[src/rtl/uart_tx.sv]
// ---------------------------------------------------------------------------
// uart_tx -- UART serial transmitter (8 data bits, 1 stop bit, optional parity)
//
// Serialises one byte per request onto an idle-high line: start bit (0),
// eight data bits LSB first, an optional parity bit, then one stop bit (1).
// Every bit lasts CLKS_PER_BIT clock cycles.
//
// Parameters:
//   CLK_FREQ  system clock frequency in Hz
//   BAUD      line rate in bit/s
//   PARITY    0 = none, 1 = even, 2 = odd (any other value means none)
//
// Ports:
//   in_clk     system clock, rising edge
//   in_rst     asynchronous active-low reset
//   in_s_en    send request (level-sampled)
//   in_data    byte to send, sampled only in the accept cycle
//   out_tx     serial line, idle high, driven straight from a flop
//   out_s_bs   busy while a frame is on the line
//   out_s_rd   one-cycle pulse as the stop bit completes
//   dbg_state  current FSM state (IDLE=0, START=1, DATA=2, PAR=3, STOP=4)
//
// Handshake: a request is accepted on any rising edge where in_s_en=1 and the
// FSM is in IDLE (out_s_bs=0); in_data is captured on that same edge. Requests
// seen while busy are dropped, not queued. The IDLE cycle that carries the
// out_s_rd pulse is itself an accept cycle, so a held in_s_en streams frames
// with exactly one idle-high cycle after each full stop bit.
// ---------------------------------------------------------------------------
module uart_tx #(
  parameter int CLK_FREQ = 50000000,
  parameter int BAUD     = 115200,
  parameter int PARITY   = 0
) (
  input  logic       in_clk,
  input  logic       in_rst,
  input  logic       in_s_en,
  input  logic [7:0] in_data,
  output logic       out_tx,
  output logic       out_s_bs,
  output logic       out_s_rd,
  output logic [2:0] dbg_state
);

  localparam int CLKS_PER_BIT = CLK_FREQ / BAUD;
  localparam int CW           = (CLKS_PER_BIT > 2) ? $clog2(CLKS_PER_BIT) : 1;
  localparam logic [CW-1:0] BAUD_LAST = CW'(CLKS_PER_BIT - 1);

  // Illegal PARITY values behave as "none".
  localparam bit PAR_EN  = (PARITY == 1) || (PARITY == 2);
  localparam bit PAR_ODD = (PARITY == 2);

  typedef enum logic [2:0] {
    IDLE  = 3'd0,
    START = 3'd1,
    DATA  = 3'd2,
    PAR   = 3'd3,
    STOP  = 3'd4
  } state_t;

  state_t        state;
  logic [CW-1:0] baud_cnt;
  logic [2:0]    bit_cnt;
  logic [7:0]    shreg;
  logic          par_bit;

  assign dbg_state = state;

  always_ff @(posedge in_clk or negedge in_rst) begin
    if (!in_rst) begin
      state    <= IDLE;
      baud_cnt <= '0;
      bit_cnt  <= '0;
      shreg    <= '0;
      par_bit  <= 1'b0;
      out_tx   <= 1'b1;
      out_s_bs <= 1'b0;
      out_s_rd <= 1'b0;
    end else begin
      out_s_rd <= 1'b0;
      if (state == IDLE) begin
        if (in_s_en) begin
          shreg    <= in_data;
          // Parity comes from the byte as accepted, so later in_data
          // changes cannot disturb it.
          par_bit  <= (^in_data) ^ PAR_ODD;
          baud_cnt <= '0;
          bit_cnt  <= '0;
          out_tx   <= 1'b0;
          out_s_bs <= 1'b1;
          state    <= START;
        end
      end else if (baud_cnt == BAUD_LAST) begin
        // End of the current bit period: load the next bit onto the line.
        baud_cnt <= '0;
        case (state)
          START: begin
            out_tx <= shreg[0];
            shreg  <= {1'b0, shreg[7:1]};
            state  <= DATA;
          end
          DATA: begin
            if (bit_cnt == 3'd7) begin
              bit_cnt <= 3'd0;
              if (PAR_EN) begin
                out_tx <= par_bit;
                state  <= PAR;
              end else begin
                out_tx <= 1'b1;
                state  <= STOP;
              end
            end else begin
              bit_cnt <= bit_cnt + 3'd1;
              out_tx  <= shreg[0];
              shreg   <= {1'b0, shreg[7:1]};
            end
          end
          PAR: begin
            out_tx <= 1'b1;
            state  <= STOP;
          end
          STOP: begin
            out_tx   <= 1'b1;
            out_s_bs <= 1'b0;
            out_s_rd <= 1'b1;
            state    <= IDLE;
          end
          default: begin
            out_tx   <= 1'b1;
            out_s_bs <= 1'b0;
            state    <= IDLE;
          end
        endcase
      end else begin
        baud_cnt <= baud_cnt + 1'b1;
      end
    end
  end

endmodule
[config.mk]
export PLATFORM = ihp-sg13g2
export DESIGN_NAME = uart_tx
export DESIGN_NICKNAME = d
export VERILOG_FILES = /design/src/rtl/uart_tx.sv
export SDC_FILE = /design/constraint.sdc
export NUM_CORES = 1
export LEC_CHECK = 0
export BUFFER_PORTS_ARGS = -buffer_cell sg13g2_buf_4
export CAP_MARGIN = 0
export CELL_PAD_IN_SITES_DETAIL_PLACEMENT = 2
export CELL_PAD_IN_SITES_GLOBAL_PLACEMENT = 2
export CORE_MARGIN = 17
export CORE_UTILIZATION = 42
export CTS_BUF_LIST = sg13g2_buf_16
export CTS_CLUSTER_DIAMETER = 120
export DETAILED_ROUTE_END_ITERATION = 10
export GPL_TIMING_DRIVEN = 0
export PLACE_DENSITY = 0.85
export SLEW_MARGIN = 40
export SYNTH_ARGS = -nofsm -noshare
export SYNTH_HDL_FRONTEND = slang
export SYNTH_SLANG_ARGS = --single-unit
export TNS_END_PERCENT = 50
[constraint.sdc]
create_clock -name in_clk -period 2.82 [get_ports in_clk]
set_input_delay 0.564 -clock in_clk [delete_from_list [all_inputs] [get_ports in_clk]]
set_output_delay 0.564 -clock in_clk [all_outputs]
set_load 0.03 [all_outputs]
## After elaboration in Yosys (flattened, before gate mapping)

Cells that the tools add are included.

- Bits in registers: 26
- Input bits: 11
- Output and inout port bits: 6
- Logic and storage cells: 59

- Add/sub/neg operators: 2
- Equal/unequal tests: 10
- Muxes and demuxes: 30
- Reductions and logical operators: 10

Operators with widths:

| operator | number |
|---|---|
| 8-bit 2-to-1 mux | 4 |
| 3-bit 2-to-1 mux | 9 |
| 9-bit 2-to-1 mux | 3 |
| 8-bit case mux with 2 select lines | 1 |
| 1-bit 2-to-1 mux | 11 |
| 9-bit by 1-bit adder with 9-bit output (second input constant) | 1 |
| 9-bit == test (second input constant) | 1 |
| 3-bit case mux with 3 select lines | 1 |
| 3-bit AND reduction | 3 |
| 3-bit by 2-bit == test with 1-bit output (second input constant) | 2 |
| 3-bit == test (second input constant) | 2 |
| 3-bit inequality test (second input constant) | 2 |
| 4-bit AND reduction | 1 |
| 2-bit nonzero test | 2 |
| 3-bit by 1-bit adder with 3-bit output (second input constant) | 1 |
| 3-bit by 1-bit == test with 1-bit output (second input constant) | 1 |
| 3-bit logical NOT | 1 |
| 3-bit nonzero test | 1 |
| 3-bit OR reduction | 1 |
| 2-bit by 1-bit inequality test with 1-bit output (second input constant) | 1 |
| 2-bit inequality test (second input constant) | 1 |
| 1-bit case mux with 2 select lines | 1 |
| 2-bit AND reduction | 1 |

## Depth between registers and ports, before layout

Gate-level depths: netlist (run 1).

- Depth in word-level cells: 5
- Gate-level depth with buffers: 6

## Worst setup path after synthesis (run 1)

OpenSTA, ideal clock, no wires.

- Path kind: reg-to-reg
- From: register state[2] (netlist: dbg_state[2])
- To: register shreg[0]
- Arrival: 1.225 ns
- Required time: 2.698 ns
- Setup slack: 1.473 ns
- Stages on the path, launching flop included: 6
- Buffers on the path: 1
- Period minus slack after synthesis: 1.347 ns
- Cells stage by stage: dfrbpq_1 > buf_1 > nor3_2 > a21oi_2 > nor3_2 > mux2_1

- Longest elaborated chain between the ends: 4
- Elaborated cells on any way between the ends: 11

Ends and longest elaborated chain:

| element | RTL line | source |
|---|---|---|
| start, declared | 60 | `state_t state;` |
| start signal, assigned | 70 | `state <= IDLE;` |
| start signal, assigned | 90 | `state <= START;` |
| start signal, assigned | 99 | `state <= DATA;` |
| 3-bit by 2-bit == test with 1-bit output / 3-bit by 1-bit == test with 1-bit output (equally long branches) | 95 | `case (state)` |
| 8-bit case mux with 2 select lines | 95 |  |
| 8-bit 2-to-1 mux | 92 | `end else if (baud_cnt == BAUD_LAST) begin` |
| 8-bit 2-to-1 mux | 80 | `if (state == IDLE) begin` |
| end signal, assigned | 82 | `shreg <= in_data;` |
| end signal, assigned | 98 | `shreg <= {1'b0, shreg[7:1]};` |
| end signal, assigned | 114 | `shreg <= {1'b0, shreg[7:1]};` |
| end, declared | 63 | `logic [7:0] shreg;` |

Several ways; a longest one is shown, not always the timed one. The select of a mux whose other input is x is not followed.
A chain may end at the register's enable or synchronous reset.

## Final worst setup path (run 1)

- From: register state[2] (netlist: dbg_state[2])
- To: register shreg[1]

Same word-level chain as after synthesis.

==> results.sh, run 1 <==
export IMPL_synth_cell_type_count=24
export IMPL_cts_setup_buffers=0
export IMPL_setup_slack_ns=1.17
export IMPL_r2r_slack_ns=1.17
export IMPL_synth_seq_cells=26
export IMPL_hold_class="reg -> reg"
export IMPL_routabilityCongestion=0.448
export IMPL_multi_input_area_um2=1110
export IMPL_grt_pass1_wl_um=8210
export IMPL_hpwl_um=3700
export IMPL_final_nets=182
export IMPL_drt_iter0_markers=37
export IMPL_ctsResizeCount=0
export IMPL_drt_wl_total_um=4990
export IMPL_setup_tns_final_ns=0
export IMPL_drcViolationCount=0
export IMPL_setup_viol=0
export IMPL_p_per_area_nw_per_um2=444
export IMPL_finalClockSkew_ns=0.00109
export IMPL_ys_flop_type="dfrbpq_1"
export IMPL_slew_violations=0
export IMPL_arrival_ns=1.66
export IMPL_crit_type="reg -> reg"
export IMPL_yosysMostFrequentCell="dfrbpq_1"
export IMPL_drtAntennaViolNets=0
export IMPL_fin_crit_sh=0.584
export IMPL_nFillCells=331
export IMPL_yosysSeqAreaShare=0.519
export IMPL_diodes=0
export IMPL_rows=19
export IMPL_viasPerCell=6.58
export IMPL_worstSetupEndpointType="flip-flop"
export IMPL_seq_area_um2=1270
export IMPL_drv_fanout=0
export IMPL_fin_cells=171
export IMPL_crit_path_start_kind="flip-flop"
export IMPL_crit_path_max_fanout=8
export IMPL_drt_first_pass_iters=3
export IMPL_synth_cell_area_um2=2450
export IMPL_die_width_um=110
export IMPL_synthTopCellsByArea="dfrbpq_1 52%, mux2_1 11%, o21ai_1 7.0%"
export IMPL_hold_viol=0
export IMPL_slew_headroom=0.858
export IMPL_antenna_found_initial=0
export IMPL_yosys_area_top_type="dfrbpq_1"
export IMPL_boundaryPins=17
export IMPL_clock_fmax_mhz=607
export IMPL_coreArea_um2=5450
export IMPL_rsz0062_at_grt="no"
export IMPL_leakage_nw=169
export IMPL_portBuffers=16
export IMPL_drive_gt1_frac=0.164
export IMPL_die_h_um=110
export IMPL_hold_buffers=0
export IMPL_dr_wl_metal3_um=2100
export IMPL_cts_inserted_buffers=5
export IMPL_track_usage=0.0589
export IMPL_placed_cell_area_um2=2750
export IMPL_design_area_um2=2990
export IMPL_syn_avg_cell_area_um2=17.7
export IMPL_clk_root_buffer_cell="buf_16"
export IMPL_tap_cell_count=0
export IMPL_drv_cap=0
export IMPL_routedWlPerCell_um=29.2
export IMPL_grt_max_degree=9
export IMPL_clk_pin_slew_ns=0.02
export IMPL_wl_metal4_um=52
export IMPL_netlist_instances=139
export IMPL_wl_metal2_um=2840
export IMPL_cts_htree_levels=2
export IMPL_via_count=1126
export IMPL_layout_min_cycle_time_ns=1.65
export IMPL_cts_tree="done"
export IMPL_yosys_warnings=1
export IMPL_cp_required_ns=2.83
export IMPL_synth_fp_nets=150
export IMPL_ir_drop_uv=2480
export IMPL_dp_cells=164
export IMPL_synth_top_area_share=0.519
export IMPL_synth_top_cells_by_count="26 x dfrbpq_1, 19 x o21ai_1, 15 x mux2_1, 10 x nand2_1, 10 x nand3_1"
export IMPL_initial_core_util=0.451
export IMPL_clock_sinks=26
export IMPL_syn2layout_area_growth_pct=21.8
export IMPL_grt_overflow=0
export IMPL_worst_pin_slew_ns=0.356
export IMPL_pre_cts_ws_ns=1.17
export IMPL_clk_path_buf_depth=2
export IMPL_fp_dieArea_um2=12200
export IMPL_grt_pass1_vias=1255
export IMPL_status="completed"
export IMPL_clk_latency_ns=0.13
[cell families after synthesis]
logic type             Yosys count  synth area share
AND/OR/NAND/NOR                 53             0.208
AO/OA/AOI/OAI                   34             0.135
flip-flops                      26             0.519
multiplexers                    15             0.111
buffers and inverters           11            0.0273
[per-layer routing]
| layer | up-vias | global-route usage | part of all wire |
|---|---|---|---|
| Metal1 | 583 | - | - |
| Metal3 | 7 | 0.0857 | 0.42 |
| Metal4 | 0 | 0.00158 | 0.010 |
| Metal2 | 536 | 0.158 | 0.57 |
| Metal5 | - | 0 | 0 |
[path summary, 6_finish.rpt]
| kind | endpoint | from | depth (start not counted) |
|---|---|---|---|
| max | shreg[1]$_DFFE_PN0P_ | dbg_state[2]$_DFFE_PN0P_ | 6 |
| min | shreg[4]$_DFFE_PN0P_ | shreg[4]$_DFFE_PN0P_ | 1 |
| max reg2reg | shreg[1]$_DFFE_PN0P_ | dbg_state[2]$_DFFE_PN0P_ | 6 |
| min reg2reg | shreg[4]$_DFFE_PN0P_ | shreg[4]$_DFFE_PN0P_ | 1 |
| max in group asynchronous | baud_cnt[8]$_DFFE_PN0P_ | in_rst | 3 |
| min in group asynchronous | shreg[1]$_DFFE_PN0P_ | in_rst | 3 |
[metrics by stage]
step           power, mW  hold slack [ns]   util
2_1_floorplan      0.870            0.277      -
3_3_place_gp       0.933            0.286  0.493
3_5_place_dp       0.959            0.312  0.505
4_1_cts             1.33            0.324  0.549
5_1_grt             1.38            0.332  0.549
6_report            1.33            0.319  0.549
[critical path, cell delays in order (launching register included)]
cell and delay, ns:
dfrbpq_1 0.17, buf_1 0.08, buf_1 0.16, nor3_2 0.32, a21oi_2 0.20, nor3_2 0.36
mux2_1 0.24
[registers in the layout (all words and copies together) (netlist names)]
signal / flops
bit_cnt: 3
out_s_bs: 1
out_s_rd: 1
shreg: 8
baud_cnt: 9
dbg_state: 3
out_tx: 1
[power breakdown]
part           switching, mW  internal, mW
registers             0.0630         0.652
logic                  0.119         0.125
clock network          0.108         0.260
total                  0.290          1.04
[area by class of cell]
| type | count | share of cell area |
|---|---|---|
| sequential | 26 | 0.426 |
| multi-input combinational | 102 | 0.373 |
| timing repair buffer | 25 | 0.0995 |
| clock buffer | 5 | 0.0758 |
| inverter | 7 | 0.0127 |
| buffer | 4 | 0.00971 |
| clock inverter | 2 | 0.00364 |
[layout by cell type, fill, tap and decap left out, drive strengths merged]
cell type and n:
nor2 9, nand3b 1, a21o 4, nand2b 3
inv 9, a22oi 1, or4 1, nor4 1
nor3 4, nand3 10, nand2 11, and3 1
mux2 15, o21ai 19, dfrbpq 26, buf 34
nand4 6, and2 4, a21oi 10, nor2b 2
No activity file was read; power rests on OpenSTA's default activity.
==> inputs of run 2 (changes only) <==
--- a/config.mk
+++ b/config.mk
@@ -10,12 +10,12 @@
 export CELL_PAD_IN_SITES_DETAIL_PLACEMENT = 2
 export CELL_PAD_IN_SITES_GLOBAL_PLACEMENT = 2
 export CORE_MARGIN = 17
-export CORE_UTILIZATION = 42
+export CORE_UTILIZATION = 39
 export CTS_BUF_LIST = sg13g2_buf_16
 export CTS_CLUSTER_DIAMETER = 120
 export DETAILED_ROUTE_END_ITERATION = 10
 export GPL_TIMING_DRIVEN = 0
-export PLACE_DENSITY = 0.85
+export PLACE_DENSITY = 0.79
 export SLEW_MARGIN = 40
 export SYNTH_ARGS = -nofsm -noshare
 export SYNTH_HDL_FRONTEND = slang
==> constraint.sdc (replaced) <==
create_clock -name in_clk -period 1.55 [get_ports in_clk]
set_input_delay 0.31 -clock in_clk [delete_from_list [all_inputs] [get_ports in_clk]]
set_output_delay 0.31 -clock in_clk [all_outputs]
set_load 0.03 [all_outputs]
==> run 2 against run 1 <==
Design area increased by 2.7%. Worst setup slack lost 1.0 ns. Clock skew grew 0.0012 ns. Non-clock buffer count is 7 higher. Clock power rose by 81%. Routed wire length grew 5.8%. First-iteration DRC count shrank 24%. Via count rose by 3.9%. Sequential share of layout area decreased by 1.1 points.
==> results.sh, run 2 (synthesis results as in run 1) <==
export IMPL_p_int_mw=1.90
export IMPL_drtAntennaViolNets=0
export IMPL_regMostFlops="baud_cnt"
export IMPL_fp_dieArea_um2=12800
export IMPL_grt_max_degree=9
export IMPL_setup_viol=0
export IMPL_grt_overflow=0
export IMPL_fin_crit_sh=0.913
export IMPL_dr_wl_metal3_um=2130
export IMPL_grt_busiest_layer="Metal2"
export IMPL_crit_path_start_kind="flip-flop"
export IMPL_die_h_um=113
export IMPL_cp_required_ns=1.56
export IMPL_hold_viol=0
export IMPL_initial_core_util=0.412
export IMPL_drt_iter0_markers=28
export IMPL_grt_pass1_vias=1258
export IMPL_crit_path_max_fanout=8
export IMPL_leakage_nw=197
export IMPL_clk_latency_ns=0.13
export IMPL_coreArea_um2=5950
export IMPL_crit_type="reg -> reg"
export IMPL_ir_drop_uv=4750
export IMPL_p_total_mw=2.43
export IMPL_hold_class="reg -> reg"
export IMPL_final_nets=189
export IMPL_grt_use_metal3=0.0828
export IMPL_clk_path_buf_depth=2
export IMPL_via_count=1170
export IMPL_rsz0062_at_grt="no"
export IMPL_routedWlPerCell_um=29.6
export IMPL_cts_htree_levels=2
export IMPL_grt_pass1_wl_um=8420
export IMPL_clk_root_buffer_cell="buf_16"
export IMPL_clk_pin_slew_ns=0.02
export IMPL_finalClockSkew_ns=0.00234
export IMPL_p_per_area_nw_per_um2=791
export IMPL_hpwl_um=3690
export IMPL_slew_violations=0
export IMPL_worstPathCellList="buf_1 > buf_1 > nor3_2 > buf_1 > buf_1 > mux2_1 > mux2_1"
export IMPL_clkPwrFrac=0.275
export IMPL_dp_cells=164
export IMPL_use_metal2=0.164
export IMPL_power_switching_share=0.219
export IMPL_cts_tree="done"
export IMPL_worst_pin_slew_ns=0.252
export IMPL_final_cell_mix="26 x dfrbpq_1, 19 x o21ai_1, 17 x buf_1, 16 x buf_4, 15 x mux2_1"
export IMPL_drv_fanout=0
export IMPL_layout_min_cycle_time_ns=1.42
export IMPL_cpMostUsedCell="buf_1"
export IMPL_tap_cell_count=0
export IMPL_fin_cells=178
export IMPL_drt_wl_total_um=5280
export IMPL_boundaryPins=17
export IMPL_die_width_um=113
export IMPL_nFillCells=366
export IMPL_viasPerCell=6.57
export IMPL_antenna_found_initial=0
export IMPL_arrival_ns=1.43
export IMPL_clock_fmax_mhz=707
export IMPL_drv_cap=0
export IMPL_pwr_share_comb=0.189
export IMPL_seqPwrFrac=0.537
export IMPL_routabilityCongestion=0.445
export IMPL_status="completed"
export IMPL_rows=20
export IMPL_r2r_slack_ns=0.13
export IMPL_largest_reg_flops=9
export IMPL_drcViolationCount=0
export IMPL_track_usage=0.0600
export IMPL_cts_inserted_buffers=5
export IMPL_clock_sinks=26
export IMPL_worstSetupEndpointType="flip-flop"
export IMPL_drt_first_pass_iters=4
export IMPL_cp_slowest_cell="buf_1"
export IMPL_top_regs="baud_cnt (9), shreg (8)"
export IMPL_slew_headroom=0.900
export IMPL_syn2layout_area_growth_pct=25.1
export IMPL_p_switching_uw=532
export IMPL_use_metal4=0.00339
export IMPL_wl_metal4_um=140
export IMPL_diodes=0
export IMPL_final_common_cell="dfrbpq_1"
export IMPL_worst_path_largest_cell_delay_ns=0.22
export IMPL_portBuffers=16
export IMPL_drive_gt1_frac=0.185
export IMPL_wl_metal2_um=3010
## run 2: cell count changes in the layout (fill, tap and decap cells not counted), sizes merged
| cell | before | now |
|---|---|---|
| buf | 34 | 41 |
## run 2: layer usage
metal / part of all wire / vias up
Metal4: 0.027 / 0
Metal3: 0.40 / 14
Metal5: 0 / -
Metal1: - / 594
Metal2: 0.57 / 562
## run 2: final timing paths
check	depth (start not counted)	endpoint	startpoint
worst max-delay path	7	shreg[1]$_DFFE_PN0P_	dbg_state[2]$_DFFE_PN0P_
worst min-delay path	2	out_s_bs$_DFFE_PN0P_	out_s_bs$_DFFE_PN0P_
worst max register to register	7	shreg[1]$_DFFE_PN0P_	dbg_state[2]$_DFFE_PN0P_
max in group asynchronous	3	baud_cnt[8]$_DFFE_PN0P_	in_rst
min in group asynchronous	3	shreg[1]$_DFFE_PN0P_	in_rst
worst min register to register	2	out_s_bs$_DFFE_PN0P_	out_s_bs$_DFFE_PN0P_
## run 2: through the flow
stage / area, um2 / utilization / TNS (ns) / hold WS, ns / setup slack (ns)
6_report: 3070 / 0.516 / 0 / 0.313 / 0.135
5_1_grt: 3070 / 0.516 / 0 / 0.333 / 0.0287
4_1_cts: 3030 / 0.509 / 0 / 0.317 / 0.0373
3_5_place_dp: 2750 / 0.463 / -0.693 / 0.300 / -0.116
3_3_place_gp: 2690 / 0.452 / -0.359 / 0.285 / -0.0554
2_1_floorplan: 2450 / - / 0 / 0.277 / 0.203
## run 2: critical path: cells and delay by family (launching register included)
kind                   cells  cell delay, ns
buffers and inverters      4            0.61
flip-flops                 1            0.18
multiplexers               2            0.34
AND/OR/NAND/NOR            1            0.17
## run 2: power by group through the flow
stage,logic [mW],clock network [mW],registers (mW)
after detailed placement,0.437,0,1.31
after global placement,0.405,0,1.30
final,0.458,0.667,1.30
after CTS,0.456,0.678,1.30
after floorplan,0.299,0,1.28
after global routing,0.506,0.701,1.32
## run 2: cell type report
cell class                      instances  area (um2)  share of cell area
Multi-Input combinational cell        102        1120               0.366
Clock inverter                          2        10.9             0.00355
Buffer                                  4        29.0             0.00946
Timing Repair Buffer                   32         368               0.120
Inverter                                7        38.1              0.0124
Sequential cell                        26        1270               0.415
Clock buffer                            5         227              0.0739
## run 2: timing repair
action                                  in CTS  in global routing
pin swaps                                    2                  2
endpoints found under the setup margin       7                 15
setup buffers                                3                  4
hold buffers                                 0                  0
endpoints found under the hold margin        0                  0
gates resized for setup                      0                  3
==> inputs of run 3 (changes only) <==
--- a/config.mk
+++ b/config.mk
@@ -5,17 +5,18 @@
 export SDC_FILE = /design/constraint.sdc
 export NUM_CORES = 1
 export LEC_CHECK = 0
+export ABC_AREA = 1
 export BUFFER_PORTS_ARGS = -buffer_cell sg13g2_buf_4
 export CAP_MARGIN = 0
 export CELL_PAD_IN_SITES_DETAIL_PLACEMENT = 2
 export CELL_PAD_IN_SITES_GLOBAL_PLACEMENT = 2
 export CORE_MARGIN = 17
-export CORE_UTILIZATION = 39
+export CORE_UTILIZATION = 37
 export CTS_BUF_LIST = sg13g2_buf_16
 export CTS_CLUSTER_DIAMETER = 120
 export DETAILED_ROUTE_END_ITERATION = 10
 export GPL_TIMING_DRIVEN = 0
-export PLACE_DENSITY = 0.79
+export PLACE_DENSITY = 0.78
 export SLEW_MARGIN = 40
 export SYNTH_ARGS = -nofsm -noshare
 export SYNTH_HDL_FRONTEND = slang
==> run 3 against run 2 <==
Critical path depth is 4 higher. Worst setup slack improved by 0.035 ns. Clock skew decreased by 0.0014 ns. Largest cell class unchanged. Highest routed layer unchanged.
==> results.sh, run 3 <==
export IMPL_coreArea_um2=6590
export IMPL_tap_cell_count=0
export IMPL_drtAntennaViolNets=0
export IMPL_rsz0062_at_grt="no"
export IMPL_final_common_cell="nand2_1"
export IMPL_pwr_share_comb=0.354
export IMPL_yosys_warnings=1
export IMPL_clk_root_buffer_cell="buf_16"
export IMPL_diodes=0
export IMPL_syn2layout_area_growth_pct=21.2
export IMPL_cp_slowest_cell="dfrbpq_1"
export IMPL_drt_wl_total_um=4960
export IMPL_reg2reg_depth=11
export IMPL_wl_metal2_um=2790
export IMPL_clk_path_buf_depth=2
export IMPL_routed_top_layer="Metal4"
export IMPL_die_h_um=117
export IMPL_status="completed"
export IMPL_synth_top_area_share=0.494
export IMPL_clk_pin_slew_ns=0.02
export IMPL_synthTopCellsByArea="dfrbpq_1 49%, nand2_1 14%, o21ai_1 5.6%"
export IMPL_cts_inserted_buffers=5
export IMPL_nFillCells=429
export IMPL_drt_iter0_markers=37
export IMPL_crit_type="reg -> reg"
export IMPL_clock_fmax_mhz=725
export IMPL_rows=21
export IMPL_synth_fp_nets=184
export IMPL_crit_path_start_kind="flip-flop"
export IMPL_fin_crit_sh=0.890
export IMPL_worst_path_largest_cell_delay_ns=0.23
export IMPL_portBuffers=16
export IMPL_netlist_instances=173
export IMPL_boundaryPins=17
export IMPL_viasPerCell=5.75
export IMPL_hold_class="reg -> reg"
export IMPL_synth_top_cells_by_count="49 x nand2_1, 26 x dfrbpq_1, 16 x o21ai_1, 14 x inv_1, 11 x nand3_1"
export IMPL_syn_avg_cell_area_um2=14.9
export IMPL_grt_pass1_vias=1316
export IMPL_synth_seq_cells=26
export IMPL_slew_violations=0
export IMPL_wl_metal4_um=71
export IMPL_layout_min_cycle_time_ns=1.38
export IMPL_worstHoldPathCells=2
export IMPL_min_to="out_tx$_DFFE_PN1P_"
export IMPL_p_int_mw=2.20
export IMPL_design_area_um2=3120
export IMPL_power_switching_share=0.293
export IMPL_final_cell_mix="49 x nand2_1, 26 x dfrbpq_1, 17 x buf_4, 16 x inv_1, 16 x o21ai_1"
export IMPL_setup_viol=0
export IMPL_drv_fanout=0
export IMPL_rr_endpoint="shreg[1]$_DFFE_PN0P_"
export IMPL_arrival_ns=1.40
export IMPL_track_usage=0.0545
export IMPL_p_switching_uw=913
export IMPL_worstPathCellList="inv_1 > nand2_2 > nor2_2 > inv_4 > buf_1 > nand3_1 > buf_8 > buf_2 > inv_8 > nand2b_2 > nand2_1"
export IMPL_dr_wl_metal3_um=2110
export IMPL_clock_sinks=26
export IMPL_die_width_um=117
export IMPL_ys_flop_type="dfrbpq_1"
export IMPL_p_per_area_nw_per_um2=997
export IMPL_leakage_nw=232
export IMPL_grt_pass1_wl_um=8380
export IMPL_worstSetupEndpointType="flip-flop"
export IMPL_hold_viol=0
export IMPL_cts_tree="done"
export IMPL_yosys_area_top_type="dfrbpq_1"
export IMPL_initial_core_util=0.391
export IMPL_regMostFlops="baud_cnt"
export IMPL_synth_cell_type_count=23
export IMPL_setup_tns_final_ns=0
export IMPL_grt_overflow=0
export IMPL_drt_first_pass_iters=4
export IMPL_yosysMostFrequentCell="nand2_1"
export IMPL_hold_buffers=0
export IMPL_synth_cell_area_um2=2580
export IMPL_worst_pin_slew_ns=0.251
export IMPL_reg2reg_from="dbg_state[1]$_DFFE_PN0P_"
export IMPL_r2r_slack_ns=0.17
export IMPL_crit_path_max_fanout=8
export IMPL_via_count=1184
export IMPL_final_nets=217
export IMPL_seqPwrFrac=0.430
export IMPL_cts_htree_levels=2
export IMPL_routabilityCongestion=0.473
export IMPL_drive_gt1_frac=0.218
export IMPL_routedWlPerCell_um=24.1
export IMPL_clk_latency_ns=0.13
export IMPL_hpwl_um=3860
export IMPL_fp_dieArea_um2=13800
export IMPL_clkPwrFrac=0.216
export IMPL_antenna_found_initial=0
export IMPL_cp_required_ns=1.57
export IMPL_hp_start="out_tx$_DFFE_PN1P_"
export IMPL_ir_drop_uv=4940
export IMPL_slew_headroom=0.900
export IMPL_grt_max_degree=9
export IMPL_top_regs="baud_cnt (9), shreg (8)"
export IMPL_placed_cell_area_um2=2870
export IMPL_drcViolationCount=0
export IMPL_finalClockSkew_ns=0.000915
export IMPL_largest_reg_flops=9
export IMPL_yosysSeqAreaShare=0.494
export IMPL_drv_cap=0
## run 3: cell types whose count changed in the layout (fill, tap and decap cells not counted), sizes merged, moves of 3 or more
| cell | change |
|---|---|
| a21o | -4 |
| a21oi | -6 |
| and2 | -4 |
| buf | -7 |
| inv | +11 |
| mux2 | -15 |
| nand2 | +41 |
| nand2b | +11 |
| nand4 | -4 |
| nor2 | +4 |
| nor2b | +3 |
| o21ai | -3 |
## run 3: cell families after synthesis
logic type             count (synthesis)  synth area share
AND/OR/NAND/NOR                      104             0.354
flip-flops                            26             0.494
AO/OA/AOI/OAI                         21            0.0746
buffers and inverters                 21            0.0718
XOR/XNOR                               1           0.00563
## run 3: cell type report
class                      count  area (um2)  area share
multi-input combinational    126        1120       0.358
sequential                    26        1270       0.408
clock inverter                 2        10.9     0.00349
clock buffer                   5         227      0.0726
inverter                      18         123      0.0395
timing repair buffer          26         308      0.0988
buffer                         3        61.7      0.0198
## run 3: worst max path at each step
stage	start	endpoint	cells past startpoint
floorplan	dbg_state[2]$_DFFE_PN0P_	shreg[0]$_DFFE_PN0P_	7
global placement	dbg_state[2]$_DFFE_PN0P_	shreg[2]$_DFFE_PN0P_	9
detailed placement	dbg_state[2]$_DFFE_PN0P_	shreg[5]$_DFFE_PN0P_	11
CTS	dbg_state[2]$_DFFE_PN0P_	shreg[4]$_DFFE_PN0P_	9
global route	dbg_state[1]$_DFFE_PN0P_	shreg[1]$_DFFE_PN0P_	11
finish	dbg_state[1]$_DFFE_PN0P_	shreg[1]$_DFFE_PN0P_	11
## run 3: through the flow
| stage | hold WS [ns] | power, mW | std cells | util | worst slack [ns] |
|---|---|---|---|---|---|
| finish | 0.287 | 3.11 | 206 | 0.474 | 0.170 |
| global route | 0.304 | 3.31 | 206 | 0.474 | 0.00323 |
| CTS | 0.292 | 3.14 | 205 | 0.472 | 0.0347 |
| detailed placement | 0.284 | 2.44 | 198 | 0.436 | -0.00661 |
| global placement | 0.275 | 2.36 | 189 | 0.426 | 0.451 |
| floorplan | 0.265 | 2.11 | 173 | - | 0.515 |
## run 3: power groups by stage
stage / logic [mW] / clock network [mW] / registers, mW
4_1_cts: 1.11 / 0.688 / 1.34
3_3_place_gp: 1.02 / 0 / 1.34
6_report: 1.10 / 0.674 / 1.34
3_5_place_dp: 1.09 / 0 / 1.34
5_1_grt: 1.23 / 0.716 / 1.36
2_1_floorplan: 0.757 / 0 / 1.36
## run 3: routing by layer
| metal | up-vias | global-route usage |
|---|---|---|
| Metal5 | - | 0 |
| Metal4 | 0 | 0 |
| Metal3 | 5 | 0.0787 |
| Metal2 | 540 | 0.148 |
| Metal1 | 639 | - |
## run 3: repair_timing
item	CTS	global route
pin swaps	0	1
setup buffers	0	1
gates resized for setup	1	1
setup endpoints to repair	8	9
## run 3: critical path, delay by kind of cell, from the launching register on
kind	cells	cell delay, ns
buffers and inverters	6	0.64
flip-flops	1	0.23
AND/OR/NAND/NOR	5	0.38
